--- config.mk ---
export PLATFORM = ihp-sg13g2
export DESIGN_NAME = flit_out_scheduler
export DESIGN_NICKNAME = d
export VERILOG_FILES = /design/src/rtl/flit_out_scheduler_pkg.sv /design/src/rtl/types.sv /design/src/rtl/flit_fifo.sv /design/src/rtl/flit_out_scheduler.sv
export SDC_FILE = /design/constraint.sdc
export NUM_CORES = 1
export LEC_CHECK = 0
export ABC_AREA = 1
export BUFFER_PORTS_ARGS = -buffer_cell sg13g2_buf_4
export CORE_UTILIZATION = 35
export CTS_BUF_LIST = sg13g2_buf_8 sg13g2_buf_16
export DETAILED_ROUTE_END_ITERATION = 8
export REMOVE_ABC_BUFFERS = 1
export SYNTH_ARGS = -nofsm -noshare
export SYNTH_HDL_FRONTEND = slang
export SYNTH_SLANG_ARGS = --single-unit
--- constraint.sdc ---
create_clock -name nocclk -period 3.55 [get_ports nocclk]
set_input_delay 0.71 -clock nocclk [delete_from_list [all_inputs] [get_ports nocclk]]
set_output_delay 0.71 -clock nocclk [all_outputs]
set_load 0.1 [all_outputs]
--- src/rtl/flit_out_scheduler_pkg.sv ---
// Scheduler state encoding and default starvation parameters for flit_out_scheduler.
package flit_out_scheduler_pkg;

  // SYS_PRIO: system flits win; NORMAL_FORCED: the starved normal flit goes next.
  typedef enum logic {
    SYS_PRIO      = 1'b0,
    NORMAL_FORCED = 1'b1
  } sched_state_e;

  localparam int unsigned STARVE_LIMIT_DEF = 4;
  // Wide enough for the largest allowed STARVE_LIMIT (15).
  localparam int unsigned STARVE_CNT_W     = 4;

endpackage

--- src/rtl/types.sv ---
// Shared link-level types used by the NoC blocks.
package types;

  localparam int unsigned FLIT_W = 8;

  typedef logic [FLIT_W-1:0] flit_t;

endpackage

--- src/rtl/flit_fifo.sv ---
// Single-clock flit FIFO with registered occupancy; ready depends only on registered state.
// Ports:
//   clk_i, rst_i           : clock, asynchronous active-high reset
//   push_valid_i/_ready_o  : write handshake, push_flit_i is the written flit
//   pop_i                  : pop request (ignored when empty)
//   head_o, nonempty_o     : oldest entry and its validity
//   count_o                : occupancy 0..DEPTH
module flit_fifo #(
  parameter int unsigned DEPTH = 4
) (
  input  logic                           clk_i,
  input  logic                           rst_i,
  input  logic                           push_valid_i,
  output logic                           push_ready_o,
  input  types::flit_t                   push_flit_i,
  input  logic                           pop_i,
  output types::flit_t                   head_o,
  output logic                           nonempty_o,
  output logic [$clog2(DEPTH+1)-1:0]     count_o
);

  localparam int unsigned PTR_W = $clog2(DEPTH);
  localparam int unsigned CNT_W = $clog2(DEPTH+1);

  logic [PTR_W-1:0] wr_ptr_q, wr_ptr_d;
  logic [PTR_W-1:0] rd_ptr_q, rd_ptr_d;
  logic [CNT_W-1:0] count_q, count_d;
  logic             full;
  logic             do_push;
  logic             do_pop;
  types::flit_t     mem_q [DEPTH];

  // Handshake qualification and pointer/occupancy update; DEPTH is a power of two so pointers wrap naturally.
  always_comb begin
    full     = (count_q == CNT_W'(DEPTH));
    do_push  = push_valid_i && !full;
    do_pop   = pop_i && (count_q != '0);
    wr_ptr_d = wr_ptr_q;
    rd_ptr_d = rd_ptr_q;
    count_d  = count_q;
    if (do_push) wr_ptr_d = wr_ptr_q + PTR_W'(1);
    if (do_pop)  rd_ptr_d = rd_ptr_q + PTR_W'(1);
    if (do_push && !do_pop)      count_d = count_q + CNT_W'(1);
    else if (!do_push && do_pop) count_d = count_q - CNT_W'(1);
  end

  always_ff @(posedge clk_i or posedge rst_i) begin
    if (rst_i) begin
      wr_ptr_q <= '0;
      rd_ptr_q <= '0;
      count_q  <= '0;
    end else begin
      wr_ptr_q <= wr_ptr_d;
      rd_ptr_q <= rd_ptr_d;
      count_q  <= count_d;
    end
  end

  // Storage needs no reset: entries are only observed once occupancy says so.
  always_ff @(posedge clk_i) begin
    if (do_push) mem_q[wr_ptr_q] <= push_flit_i;
  end

  assign push_ready_o = !full;
  assign head_o       = mem_q[rd_ptr_q];
  assign nonempty_o   = (count_q != '0);
  assign count_o      = count_q;

endmodule

--- src/rtl/flit_out_scheduler.sv ---
// Two-source link scheduler: system flits have priority, normal flits are forced through
// after STARVE_LIMIT wait cycles, and the offered flit is locked until the link accepts it.
// Ports:
//   nocclk, rst                              : clock, asynchronous active-high reset
//   in_sys_flit_valid/in_sys_flit/out_sys_ready       : system source push interface
//   in_normal_flit_valid/in_normal_flit/out_normal_ready : normal source push interface
//   out_flit_valid/out_flit/out_flit_is_system/in_flit_ready : link-side offer handshake
//   out_sys_count, out_normal_count          : FIFO occupancies
module flit_out_scheduler
  import flit_out_scheduler_pkg::*;
#(
  parameter int unsigned DEPTH        = 4,
  parameter int unsigned STARVE_LIMIT = STARVE_LIMIT_DEF
) (
  input  logic                       nocclk,
  input  logic                       rst,
  input  logic                       in_sys_flit_valid,
  input  types::flit_t               in_sys_flit,
  output logic                       out_sys_ready,
  input  logic                       in_normal_flit_valid,
  input  types::flit_t               in_normal_flit,
  output logic                       out_normal_ready,
  output logic                       out_flit_valid,
  output types::flit_t               out_flit,
  output logic                       out_flit_is_system,
  input  logic                       in_flit_ready,
  output logic [$clog2(DEPTH+1)-1:0] out_sys_count,
  output logic [$clog2(DEPTH+1)-1:0] out_normal_count
);

  sched_state_e              state_q, state_d;
  logic [STARVE_CNT_W-1:0]   starve_cnt_q, starve_cnt_d;
  logic                      lock_q, lock_d;
  logic                      lock_sys_q, lock_sys_d;

  logic                      sys_nonempty, norm_nonempty;
  types::flit_t              sys_head, norm_head;
  logic                      grant_sys;
  logic                      flit_valid;
  logic                      sys_pop, norm_pop;

  flit_fifo #(.DEPTH(DEPTH)) u_sys_fifo (
    .clk_i        (nocclk),
    .rst_i        (rst),
    .push_valid_i (in_sys_flit_valid),
    .push_ready_o (out_sys_ready),
    .push_flit_i  (in_sys_flit),
    .pop_i        (sys_pop),
    .head_o       (sys_head),
    .nonempty_o   (sys_nonempty),
    .count_o      (out_sys_count)
  );

  flit_fifo #(.DEPTH(DEPTH)) u_normal_fifo (
    .clk_i        (nocclk),
    .rst_i        (rst),
    .push_valid_i (in_normal_flit_valid),
    .push_ready_o (out_normal_ready),
    .push_flit_i  (in_normal_flit),
    .pop_i        (norm_pop),
    .head_o       (norm_head),
    .nonempty_o   (norm_nonempty),
    .count_o      (out_normal_count)
  );

  // Grant selection, pop generation, grant lock and starvation tracking.
  always_comb begin
    state_d      = state_q;
    starve_cnt_d = starve_cnt_q;
    lock_d       = 1'b0;
    lock_sys_d   = lock_sys_q;
    grant_sys    = 1'b0;
    flit_valid   = 1'b0;
    sys_pop      = 1'b0;
    norm_pop     = 1'b0;

    // A locked FIFO stays non-empty until popped, so the offer is stable while locked.
    if (lock_q) begin
      grant_sys = lock_sys_q;
    end else if ((state_q == NORMAL_FORCED) && norm_nonempty) begin
      grant_sys = 1'b0;
    end else begin
      grant_sys = sys_nonempty;
    end

    flit_valid = grant_sys ? sys_nonempty : norm_nonempty;
    sys_pop    = flit_valid && in_flit_ready && grant_sys;
    norm_pop   = flit_valid && in_flit_ready && !grant_sys;
    lock_d     = flit_valid && !in_flit_ready;
    lock_sys_d = grant_sys;

    if (norm_pop) begin
      starve_cnt_d = '0;
      state_d      = SYS_PRIO;
    end else if (!norm_nonempty) begin
      starve_cnt_d = '0;
    end else begin
      if (starve_cnt_q < STARVE_CNT_W'(STARVE_LIMIT)) begin
        starve_cnt_d = starve_cnt_q + STARVE_CNT_W'(1);
      end
      if (starve_cnt_d == STARVE_CNT_W'(STARVE_LIMIT)) begin
        state_d = NORMAL_FORCED;
      end
    end
  end

  always_ff @(posedge nocclk or posedge rst) begin
    if (rst) begin
      state_q      <= SYS_PRIO;
      starve_cnt_q <= '0;
      lock_q       <= 1'b0;
      lock_sys_q   <= 1'b0;
    end else begin
      state_q      <= state_d;
      starve_cnt_q <= starve_cnt_d;
      lock_q       <= lock_d;
      lock_sys_q   <= lock_sys_d;
    end
  end

  // Offered flit is forced to zero when nothing is offered, which also covers reset.
  assign out_flit_valid     = flit_valid;
  assign out_flit           = flit_valid ? (grant_sys ? sys_head : norm_head) : '0;
  assign out_flit_is_system = flit_valid && grant_sys;

endmodule
# Word-level counts from Yosys, hierarchy flattened

Memories as Yosys holds them, arrays and structs flattened.
Cells that the tools add are included.

Add/subtract/negate cells: 9
Order comparisons: 1
Equality and inequality tests: 3
Muxes and demuxes: 21
Reductions and logical operators: 29

Operators with widths:

| cell                                                 | count |
|---|---|
| 2-to-1 mux 4 bit                                     | 5 |
| 2-to-1 mux 8 bit                                     | 2 |
| logical AND 1 bit                                    | 14 |
| 2-to-1 mux 3 bit                                     | 4 |
| 2-to-1 mux 1 bit                                     | 10 |
| adder 2 x 1 -> 2 bit (second input constant)         | 4 |
| zero test 1 bit                                      | 8 |
| nonzero test 2 bit                                   | 4 |
| adder 3 x 1 -> 3 bit (second input constant)         | 2 |
| equality test 3 bit (second input constant)          | 2 |
| nonzero test 3 bit                                   | 2 |
| subtractor 3 x 1 -> 3 bit (second input constant)    | 2 |
| adder 4 x 1 -> 4 bit (second input constant)         | 1 |
| equality test 4 x 3 -> 1 bit (second input constant) | 1 |
| < comparator 4 x 3 -> 1 bit (second input constant)  | 1 |
| AND reduction 2 bit                                  | 1 |

Flip-flop bits (word level): 21
Bits in writable memories: 64
Input port bits: 21
Output and inout port bits: 18
Logic and storage cells: 75
Memories: 2

Memory list:

| memory              | words | width | read ports | clocked after memory_dff | write ports | line            | source |
|---|---|---|---|---|---|---|---|
| u_normal_fifo.mem_q | 4     | 8     | 1          | 0                        | 1           | flit_fifo.sv:31 | `types::flit_t mem_q [DEPTH];` |
| u_sys_fifo.mem_q    | 4     | 8     | 1          | 0                        | 1           | flit_fifo.sv:31 |  |

# Longest topological paths before layout

Gate-level depths: netlist of run 1.

Depth after elaboration: 12
Depth in mapped cells: 14
Depth with buffers taken out: 13

# By module

A second synthesis of run 1 with hierarchy kept.

Cells, all modules: 472
Area total of the unflattened synthesis: 7590.8 um^2

By module, submodules not included:

| module                    | instances | cells each | area each (um^2) | sequential area each (um^2) |
|---|---|---|---|---|
| flit_fifo (u_normal_fifo) | 1         | 203        | 3414.4           | 1910.6 |
| flit_fifo (u_sys_fifo)    | 1         | 201        | 3343.6           | 1910.6 |
| flit_out_scheduler        | 1         | 68         | 832.8            | 342.9 |

# Worst setup path after synthesis of run 1

No wires, ideal clock.

Kind: flip-flop to output port
From: reg u_sys_fifo.count_q[1] (netlist: u_sys_fifo.count_o[1])
To: out out_flit[0]
Data arrival time: 2187 ps
Data required time: 2840 ps
Slack: 653 ps
Cell stages (with the launch flop): 10
Buffers on the path: 1
Cells stage by stage: dfrbpq_1 > nor2_1 > a21oi_1 > nand2_2 > nand2_2 > buf_8 > nand2_1 > inv_1 > nor2_1 > nor2_1

Cells in the longest elaborated chain, start to end: 5
Elaborated cells between the ends (all ways): 6
Classes of those cells: mux: 5; reduce/logical: 1

RTL lines:

| what                                                        | line                                                | source |
|---|---|---|
| from (decl)                                                 | flit_fifo.sv:27                                     | `logic [CNT_W-1:0] count_q, count_d;` |
| from (signal assigned)                                      | flit_fifo.sv:55                                     | `count_q <= count_d;` |
| nonzero test 3 bit (*)                                      | flit_fifo.sv:66                                     | `assign nonempty_o = (count_q != '0);` |
| 2-to-1 mux 1 bit                                            | flit_out_scheduler.sv:80                            | `end else if ((state_q == NORMAL_FORCED) && norm_nonempty) begin` |
| 2-to-1 mux 1 bit                                            | flit_out_scheduler.sv:78                            | `if (lock_q) begin` |
| 2-to-1 mux 8 bit / 2-to-1 mux 1 bit (equally long branches) | flit_out_scheduler.sv:123, flit_out_scheduler.sv:86 |  |
| 2-to-1 mux 8 bit (*)                                        | flit_out_scheduler.sv:123                           | `assign out_flit = flit_valid ? (grant_sys ? sys_head : norm_head) : '0;` |
| to (decl)                                                   | flit_out_scheduler.sv:24                            | `output types::flit_t out_flit,` |

Every way passes the cells marked *; elsewhere a longest branch is shown, timed or not.

# Final worst setup path of run 1

From: reg u_normal_fifo.rd_ptr_q[0]
To: out out_flit[2]

Cells in the longest elaborated chain, start to end: 3

RTL lines:

| what                          | line                      | source |
|---|---|---|
| from (decl)                   | flit_fifo.sv:26           | `logic [PTR_W-1:0] rd_ptr_q, rd_ptr_d;` |
| from (signal assigned)        | flit_fifo.sv:54           | `rd_ptr_q <= rd_ptr_d;` |
| memory read (4 x 8 bit)       | n/a                       |  |
| 2-to-1 mux 8 bit (2 in a row) | flit_out_scheduler.sv:123 |  |

Every way passes these cells.

==> results of run 1 <==
[flip-flops by register name (all words and copies together), names as in the netlist]
| name | count |
|---|---|
| u_normal_fifo.rd_ptr_q | 2 |
| u_sys_fifo.rd_ptr_q | 2 |
| u_sys_fifo.mem_q | 32 |
| lock_q | 1 |
| u_normal_fifo.mem_q | 32 |
| u_normal_fifo.count_o | 3 |
| starve_cnt_q | 4 |
| u_sys_fifo.count_o | 3 |
| state_q | 1 |
| lock_sys_q | 1 |
| u_sys_fifo.wr_ptr_q | 2 |
| u_normal_fifo.wr_ptr_q | 2 |
[final timing paths]
| check | from | end | slack [ns] | depth (start not counted) |
|---|---|---|---|---|
| min in group asynchronous | rst | u_normal_fifo.count_o[2] | 0.80 | 2 |
| setup reg to reg | u_normal_fifo.count_o[0] | u_normal_fifo.mem_q[0][6] | 2.10 | 8 |
| hold reg to reg | u_sys_fifo.wr_ptr_q[0] | u_sys_fifo.wr_ptr_q[0] | 0.28 | 1 |
| max in group asynchronous | rst | u_sys_fifo.wr_ptr_q[0] | 2.46 | 3 |
| hold / removal | u_sys_fifo.wr_ptr_q[0] | u_sys_fifo.wr_ptr_q[0] | 0.28 | 1 |
| setup / recovery | u_normal_fifo.rd_ptr_q[0] | out_flit[2] | 1.16 | 10 |
[cells by family (layout without fill, tap and decap cells)]
group	Yosys count	count (layout)	share of synthesized area (%)
and+or+nand+nor	176	176	18.6
DFF	85	85	55.7
other	1	64	0.0971
buffers and inverters	81	155	6.82
AOI/OAI and AO/OA	133	133	16.2
xor gates and xnor gates	13	13	2.53
[worst max-delay path, cell delays in order (launching register included)]
cell,delay [ns]
dfrbpq_1,0.20
inv_1,0.09
buf_1,0.16
buf_1,0.18
buf_1,0.20
a21oi_1,0.10
o21ai_1,0.06
a21oi_1,0.09
a21oi_1,0.10
nor2_1,0.06
buf_4,0.15
[cell usage in the layout (no fill, tap or decap)]
master,netlist,final
nor2b_1,1,1
o21ai_1,92,92
buf_8,1,1
inv_2,1,1
buf_16,0,16
buf_1,21,33
nand4_1,1,1
a21o_1,1,1
dfrbpq_1,85,85
xor2_1,2,2
nor2_1,31,31
inv_1,55,66
nand2_2,7,7
buf_4,0,38
or2_1,1,1
tiehi,1,64
a21oi_1,39,39
nand2_1,92,92
a22oi_1,1,1
nand3_1,17,17
nand2b_1,25,25
nor2_2,1,1
xnor2_1,11,11
[layout make-up]
cell class,instances,share of cell area [%]
multi-input combinational,322,29.9
sequential,85,44.6
inverter,56,3.29
timing repair buffer,71,8.48
clock buffer,17,8.04
clock inverter,11,0.642
tie,64,4.98
[stage by stage]
stage               cell area, um^2  hold WS, ns  worst slack [ns]  instances
finish                         9330        0.278              1.16        626
global route                   9330        0.303             0.984        626
CTS                            9330        0.281              1.13        626
detailed placement             8520        0.273              1.47        598
global placement               8520        0.272              1.60        598
floorplan                      7730        0.260             0.621        527
[routing by layer]
metal / global-route usage (%) / wire (um)
Metal2: 13.9 / 6810
Metal3: 8.62 / 5640
Metal4: 0 / 365
Metal5: 0 / 0
==> impl_metrics.json, run 1 <==
{
  "status": "complete, but fails checks",
  "violations": "max-fanout violations",
  "antenna_left": 0,
  "dr.pass1.iters": 4,
  "io_buffers": 38,
  "yosys-top-cells-count": "nand2_1, o21ai_1, dfrbpq_1",
  "setup.worst_path.class": "register to primary output",
  "netlist_instances": 489,
  "crit_fanout": 8,
  "fin_nets": 638,
  "drive_gt1_share_pct": 10.2,
  "clock.fmax_ghz": 0.419,
  "synth_area_um2": 7470,
  "start_util_pct": 35.8,
  "crit_required_ns": 2.84,
  "vias": 3369,
  "grt_pass1_vias": 3448,
  "ctsResizeCount": 0,
  "clockRootBuffer": "buf_8",
  "antenna_found_initial": 0,
  "drv_fanout": 1,
  "seq_area_um2": 4160,
  "drt_iter0_drc": 148,
  "viasPerCell": 5.38,
  "fin_tns_setup_ns": 0,
  "postCtsSetupBuffers": 0,
  "tritoncts": "done",
  "grt_start_max_net_pins": 17,
  "num_tap_cells": 0,
  "dp_hpwl_um": 9860,
  "min_period_ns": 2.39,
  "cts.sinks": 85,
  "antennaDiodeCount": 0,
  "yosys_warnings": 1,
  "wl_per_cell_um": 20.5,
  "globalRoute.totalOverflow": 0,
  "ctsHtreeMaxLevel": 4,
  "hold_class": "register to register",
  "cts_made_buffers": 17,
  "rows": 38,
  "cp-end-kind": "primary output",
  "grt_util_all_layers_pct": 5.48,
  "post-route-period-util_pct": 67.3,
  "multi_input_area_um2": 2790,
  "grt_pass1_wl_um": 20900,
  "io_pins": 39,
  "fin_skew_ns": 0.00852,
  "start_kind": "register",
  "ys_ff_latch": 85,
  "yosysTopAreaCellShare_pct": 55.7,
  "fill_cells": 1290,
  "core_area_um2": 20900,
  "yosys_most_used_dff": "dfrbpq_1",
  "worst_slew_pin_slew_ns": 0.259,
  "die_y_um": 181,
  "cap_violations": 0,
  "yosysTopAreaCell": "dfrbpq_1",
  "arrival_ns": 1.68,
  "path_clk_slew_ns": 0.03,
  "worstSkewPairLatency_ns": 0.30,
  "synth.distinct_cells": 22,
  "ys_seq_area_share_pct": 55.7,
  "post-route-drc-count": 0,
  "cts_hold_buffers": 0,
  "slew_headroom_pct": 89.7,
  "finalMaxSlewViolations": 0,
  "die_area_um2": 32800,
  "area_growth_pct": 24.8,
  "synth.avg_cell_area_um2": 15.3,
  "gp_congestion": 0.520,
  "yosys-top-cells-area": "dfrbpq_1, o21ai_1, nand2_1, a21oi_1, inv_1",
  "utilization_pct": 44.6,
  "die_w_um": 181,
  "clockBufferDepth": 2,
  "final-setup-viol-count": 0,
  "rsz0062_at_grt": "false",
  "hold_viol_final": 0,
  "wirelength_um": 12800
}
Power of run 1 is left out: the tool's default activity adds up to more than one toggle a clock period on the data nets, which glitch-free logic cannot reach.
==> run 2, diff against run 1 <==
--- a/config.mk
+++ b/config.mk
@@ -5,7 +5,7 @@
 export SDC_FILE = /design/constraint.sdc
 export NUM_CORES = 1
 export LEC_CHECK = 0
-export ABC_AREA = 1
+export ABC_AREA = 0
 export BUFFER_PORTS_ARGS = -buffer_cell sg13g2_buf_4
 export CORE_UTILIZATION = 35
 export CTS_BUF_LIST = sg13g2_buf_8 sg13g2_buf_16
==> constraint.sdc (replaced) <==
create_clock -name nocclk -period 2.35 [get_ports nocclk]
set_input_delay 0.47 -clock nocclk [delete_from_list [all_inputs] [get_ports nocclk]]
set_output_delay 0.47 -clock nocclk [all_outputs]
set_load 0.1 [all_outputs]
==> run 2 against run 1 <==
The run still ends with max-fanout violations unresolved. Routed wire length shrank 8.7%. Via count down 30%. Area after synthesis decreased by 3.4%. Synthesized cell count is 41% lower. Sequential share of layout area grew 1.3 points. Clock-buffer cell count did not move. Critical path type unchanged.
==> impl_metrics.json, run 2 <==
{
  "status": "complete, but fails checks",
  "violations": "max-fanout violations",
  "yosysTopAreaCellShare_pct": 57.7,
  "clockBufferDepth": 2,
  "min_period_ns": 2.10,
  "grt_start_max_net_pins": 17,
  "synth.avg_cell_area_um2": 25.1,
  "die_w_um": 179,
  "hold_viol_final": 0,
  "finalMaxSlewViolations": 0,
  "metal3_length_um": 5710,
  "yosysTopAreaCell": "dfrbpq_1",
  "utilization_pct": 45.3,
  "setup.worst_path.class": "register to primary output",
  "slew_headroom_pct": 81.0,
  "die_area_um2": 31900,
  "crit_fanout": 8,
  "crit_required_ns": 1.88,
  "grt_util_all_layers_pct": 5.35,
  "ctsHtreeMaxLevel": 4,
  "dp_hpwl_um": 8720,
  "gp_congestion": 0.463,
  "drive_gt1_share_pct": 14.7,
  "ys_ff_latch": 85,
  "arrival_ns": 1.63,
  "fin_skew_ns": 0.00943,
  "tritoncts": "done",
  "rsz0062_at_grt": "false",
  "io_pins": 39,
  "final-setup-viol-count": 0,
  "post-route-drc-count": 0,
  "antenna_left": 0,
  "cts.sinks": 85,
  "antenna_found_initial": 0,
  "area_growth_pct": 25.4,
  "wl_per_cell_um": 27.7,
  "yosys_warnings": 1,
  "cp-end-kind": "primary output",
  "final_common_cell": "dfrbpq_1",
  "place_area_um2": 8250,
  "yosys-top-cells-area": "dfrbpq_1, mux2_1, mux4_1, xnor2_1, and2_1",
  "yosys-top-cells-count": "dfrbpq_1, mux2_1, mux4_1",
  "ctsResizeCount": 0,
  "start_kind": "register",
  "wirelength_um": 11700,
  "path_clk_slew_ns": 0.03,
  "netlist_instances": 288,
  "hold_class": "register to register",
  "post-place-ws_ns": 0.565,
  "wl_metal4_um": 34,
  "antennaDiodeCount": 0,
  "vias": 2362,
  "grt_pass1_wl_um": 18700,
  "num_tap_cells": 0,
  "core_area_um2": 20000,
  "drv_fanout": 1,
  "layout_setup_ws_ns": 0.245,
  "grt_pass1_vias": 2717,
  "synth_area_um2": 7220,
  "fin_nets": 434,
  "top_regs": "u_normal_fifo.mem_q x32, u_sys_fifo.mem_q x32, starve_cnt_q x4",
  "clockRootBuffer": "buf_8",
  "worstSkewPairLatency_ns": 0.30,
  "rows": 37,
  "yosys_most_used_dff": "dfrbpq_1",
  "viasPerCell": 5.60,
  "die_y_um": 179,
  "drt-metal2-wl_um": 5960,
  "worst_slew_pin_slew_ns": 0.477,
  "postCtsSetupBuffers": 0,
  "post-route-period-util_pct": 89.6,
  "clock.fmax_ghz": 0.475,
  "fin_area_um2": 9060,
  "cts_made_buffers": 17,
  "most-common-layout-cells": "dfrbpq_1, mux2_1, tiehi, buf_4, inv_1",
  "cts_hold_buffers": 0,
  "synth_most_common_cell": "dfrbpq_1",
  "ys_seq_area_share_pct": 57.7,
  "cap_violations": 0,
  "dr.pass1.iters": 4,
  "synth.distinct_cells": 33,
  "drt_iter0_drc": 80,
  "start_util_pct": 36.1,
  "io_buffers": 38,
  "globalRoute.totalOverflow": 0
}
-- run 2: cell types whose count changed in the layout (fill, tap and decap cells not counted), sizes merged, moves of 3 or more --
cell    delta
nor2b      +3
o21ai     -90
mux2      +73
nor2      -18
a21oi     -31
mux4      +16
nand2     -88
and2      +12
nand3     -13
nand2b    -23
inv       -49
buf       -17
nor3       +5
-- run 2: worst max-delay path: stages, from the launching register on --
cell      delay [ns]
dfrbpq_1        0.25
or3_2           0.24
a221oi_1        0.17
buf_1           0.22
mux2_1          0.20
and2_1          0.11
buf_4           0.15
-- run 2: kinds of logic after synthesis --
| group | Yosys count | synth area share [%] |
|---|---|---|
| AND/OR/NAND/NOR | 65 | 8.22 |
| other | 1 | 0.101 |
| AO/OA/AOI/OAI | 15 | 2.24 |
| buffers and inverters | 18 | 1.96 |
| multiplexers | 89 | 26.8 |
| XOR/XNOR | 15 | 3.02 |
| flip-flops | 85 | 57.7 |
-- run 2: cell type report --
| cell class | count | area [um^2] |
|---|---|---|
| clock buffer | 17 | 749 |
| clock inverter | 11 | 59.9 |
| fill | 1155 | 10900 |
| inverter | 7 | 38.1 |
| multi-input combinational | 184 | 2910 |
| sequential | 85 | 4160 |
| tie | 64 | 464 |
| timing repair buffer | 54 | 673 |
-- run 2: path summary, 6_finish.rpt --
check / startpoint / end / slack, ns / cells past startpoint
worst max register to register: u_sys_fifo.count_o[1] / u_sys_fifo.mem_q[3][1] / 0.91 / 5
max in group asynchronous: rst / u_sys_fifo.rd_ptr_q[1] / 1.51 / 3
worst max-delay path: u_normal_fifo.count_o[2] / out_flit[5] / 0.25 / 6
worst min-delay path: starve_cnt_q[3] / starve_cnt_q[3] / 0.31 / 1
worst min register to register: starve_cnt_q[3] / starve_cnt_q[3] / 0.31 / 1
min in group asynchronous: rst / u_normal_fifo.rd_ptr_q[0] / 0.53 / 2
-- run 2: per-layer routing --
layer / GRT usage [%] / part of all wire (%)
Metal2: 12.0 / 51
Metal3: 9.59 / 49
Metal4: 0 / 0.29
Metal5: 0 / 0
-- run 2: stage by stage --
| stage | hold WS (ns) | instances | TNS, ns |
|---|---|---|---|
| finish | 0.308 | 422 | 0 |
| global route | 0.330 | 422 | 0 |
| CTS | 0.308 | 422 | 0 |
| detailed placement | 0.298 | 394 | 0 |
| global placement | 0.301 | 394 | 0 |
| floorplan | 0.282 | 340 | -2.19 |
Power of run 2 is left out for the same reason.
==> run 3, diff against run 2 <==
--- a/config.mk
+++ b/config.mk
@@ -7,10 +7,13 @@
 export LEC_CHECK = 0
 export ABC_AREA = 0
 export BUFFER_PORTS_ARGS = -buffer_cell sg13g2_buf_4
+export CORE_ASPECT_RATIO = 1.1
+export CORE_MARGIN = 35
 export CORE_UTILIZATION = 35
 export CTS_BUF_LIST = sg13g2_buf_8 sg13g2_buf_16
 export DETAILED_ROUTE_END_ITERATION = 8
 export REMOVE_ABC_BUFFERS = 1
+export SETUP_SLACK_MARGIN = 0.05
 export SYNTH_ARGS = -nofsm -noshare
 export SYNTH_HDL_FRONTEND = slang
 export SYNTH_SLANG_ARGS = --single-unit
==> run 3 against run 2 <==
The flow still finishes with violations (max-fanout violations). Critical path depth unchanged. Cell area hardly changed. Worst hold slack worse by 0.0033 ns. Worst setup slack improved by 0.050 ns. Clock-buffer cell count stayed put. Global-route usage down 1.6 points. Routed wire length grew 6.5%. First-iteration DRC count is 29% higher. Clock skew about the same. Sequential cell count unchanged. Critical endpoint is now out_flit[1]. Via count up 3.9%. Utilization decreased by 0.35 points.
==> impl_metrics.json, run 3 (synthesis gave the netlist of run 2 again) <==
{
  "grt_pass1_wl_um": 19300,
  "ctsHtreeMaxLevel": 4,
  "worst_slew_pin_slew_ns": 0.442,
  "grt_pass1_vias": 2711,
  "finalMaxSlewViolations": 0,
  "vias": 2454,
  "antenna_left": 0,
  "critPathMaxStageDelay_ns": 0.25,
  "fin_tns_setup_ns": 0,
  "arrival_ns": 1.58,
  "final_common_cell": "dfrbpq_1",
  "hold_viol_final": 0,
  "dp_hpwl_um": 9340,
  "num_tap_cells": 0,
  "hold_class": "register to register",
  "drt_iter0_drc": 103,
  "crit_fanout": 8,
  "wl_per_cell_um": 29.5,
  "clockBufferDepth": 2,
  "io_pins": 39,
  "cp_slowest_cell": "dfrbpq_1",
  "start_util_pct": 35.8,
  "cap_violations": 0,
  "path_clk_slew_ns": 0.03,
  "post-route-drc-count": 0,
  "viasPerCell": 5.82,
  "post-place-ws_ns": 0.536,
  "grt_util_all_layers_pct": 3.78,
  "dp.cells": 394,
  "gp_congestion": 0.512,
  "final_cells": 422,
  "setup.worst_path.class": "register to primary output",
  "core_area_um2": 20200,
  "grt_start_max_net_pins": 17,
  "crit_required_ns": 1.88,
  "clockRootBuffer": "buf_8",
  "fin_skew_ns": 0.00956,
  "drive_gt1_share_pct": 14.9,
  "dr.pass1.iters": 4,
  "die_y_um": 221,
  "rsz0062_at_grt": "false",
  "slew_headroom_pct": 82.4,
  "layout_setup_ws_ns": 0.295,
  "cts_made_buffers": 17,
  "wirelength_um": 12500,
  "crit_path_cell_trace": "or3_2 > a221oi_1 > buf_1 > mux2_1 > and2_1 > buf_4",
  "cts.sinks": 85,
  "post-route-period-util_pct": 87.4,
  "top_regs": "u_normal_fifo.mem_q x32, u_sys_fifo.mem_q x32, starve_cnt_q x4",
  "fin_nets": 434,
  "cp-end-kind": "primary output",
  "drv_fanout": 1,
  "globalRoute.totalOverflow": 0,
  "antennaDiodeCount": 0,
  "worstSkewPairLatency_ns": 0.30,
  "die_w_um": 207,
  "io_buffers": 38,
  "die_area_um2": 45700,
  "status": "complete, but fails checks",
  "final-setup-viol-count": 0,
  "rows": 39,
  "clock.fmax_ghz": 0.487,
  "violations": "max-fanout violations",
  "antenna_found_initial": 0,
  "start_kind": "register",
  "tritoncts": "done",
  "most-common-layout-cells": "dfrbpq_1, mux2_1, tiehi, buf_4, inv_1",
  "min_period_ns": 2.05,
  "area_growth_pct": 25.5
}
-- run 3: changes by cell type in the layout (fill, tap and decap cells not counted) --
cell	before	now
buf_1	13	12
buf_2	3	4
-- run 3: repair_timing --
action                                 4_1_cts  5_1_grt
endpoints found under the hold margin        0        0
setup endpoints to repair                    0        1
setup buffers                                0        0
gates resized for setup                      0        1
hold buffers                                 0        0
-- run 3: critical path, delay by kind of cell, from the launching register on --
family / cells / cell delay [ns]
AOI/OAI and AO/OA: 1 / 0.16
muxes: 1 / 0.20
DFF: 1 / 0.25
and+or+nand+nor: 2 / 0.34
buffers and inverters: 2 / 0.34
-- run 3: final timing paths --
check | from | end | slack, ns | cells past startpoint
min in group asynchronous | rst | u_normal_fifo.count_o[2] | 0.54 | 2
setup reg to reg | u_normal_fifo.count_o[2] | u_sys_fifo.rd_ptr_q[0] | 0.94 | 6
hold / removal | u_normal_fifo.rd_ptr_q[0] | u_normal_fifo.rd_ptr_q[0] | 0.31 | 1
setup / recovery | u_normal_fifo.count_o[2] | out_flit[1] | 0.30 | 6
max in group asynchronous | rst | u_sys_fifo.count_o[0] | 1.33 | 4
hold reg to reg | u_normal_fifo.rd_ptr_q[0] | u_normal_fifo.rd_ptr_q[0] | 0.31 | 1
-- run 3: per-stage QoR --
step	util (%)	instance area [um^2]	hold WS (ns)
floorplan	-	7570	0.282
global placement	40.9	8250	0.284
detailed placement	40.9	8250	0.289
CTS	44.9	9060	0.302
global route	44.9	9060	0.322
finish	44.9	9060	0.305
-- run 3: per-layer routing --
metal	GRT usage (%)	vias up	routed length [um]	part of all wire [%]
Metal2	9.02	1114	6630	53
Metal3	6.37	22	5680	46
Metal4	0	0	153	1.2
Metal1	-	1318	-	-
Metal5	0	-	0	0
-- run 3: layout make-up --
type	instances	area, um^2
tie cells	64	464
inverters	7	38.1
fillers	1142	11100
clock buffers	17	749
clock inverters	11	59.9
multi-input cells	184	2910
repair buffers	54	675
flip-flops and latches	85	4160
Power of run 3 is left out for the same reason.
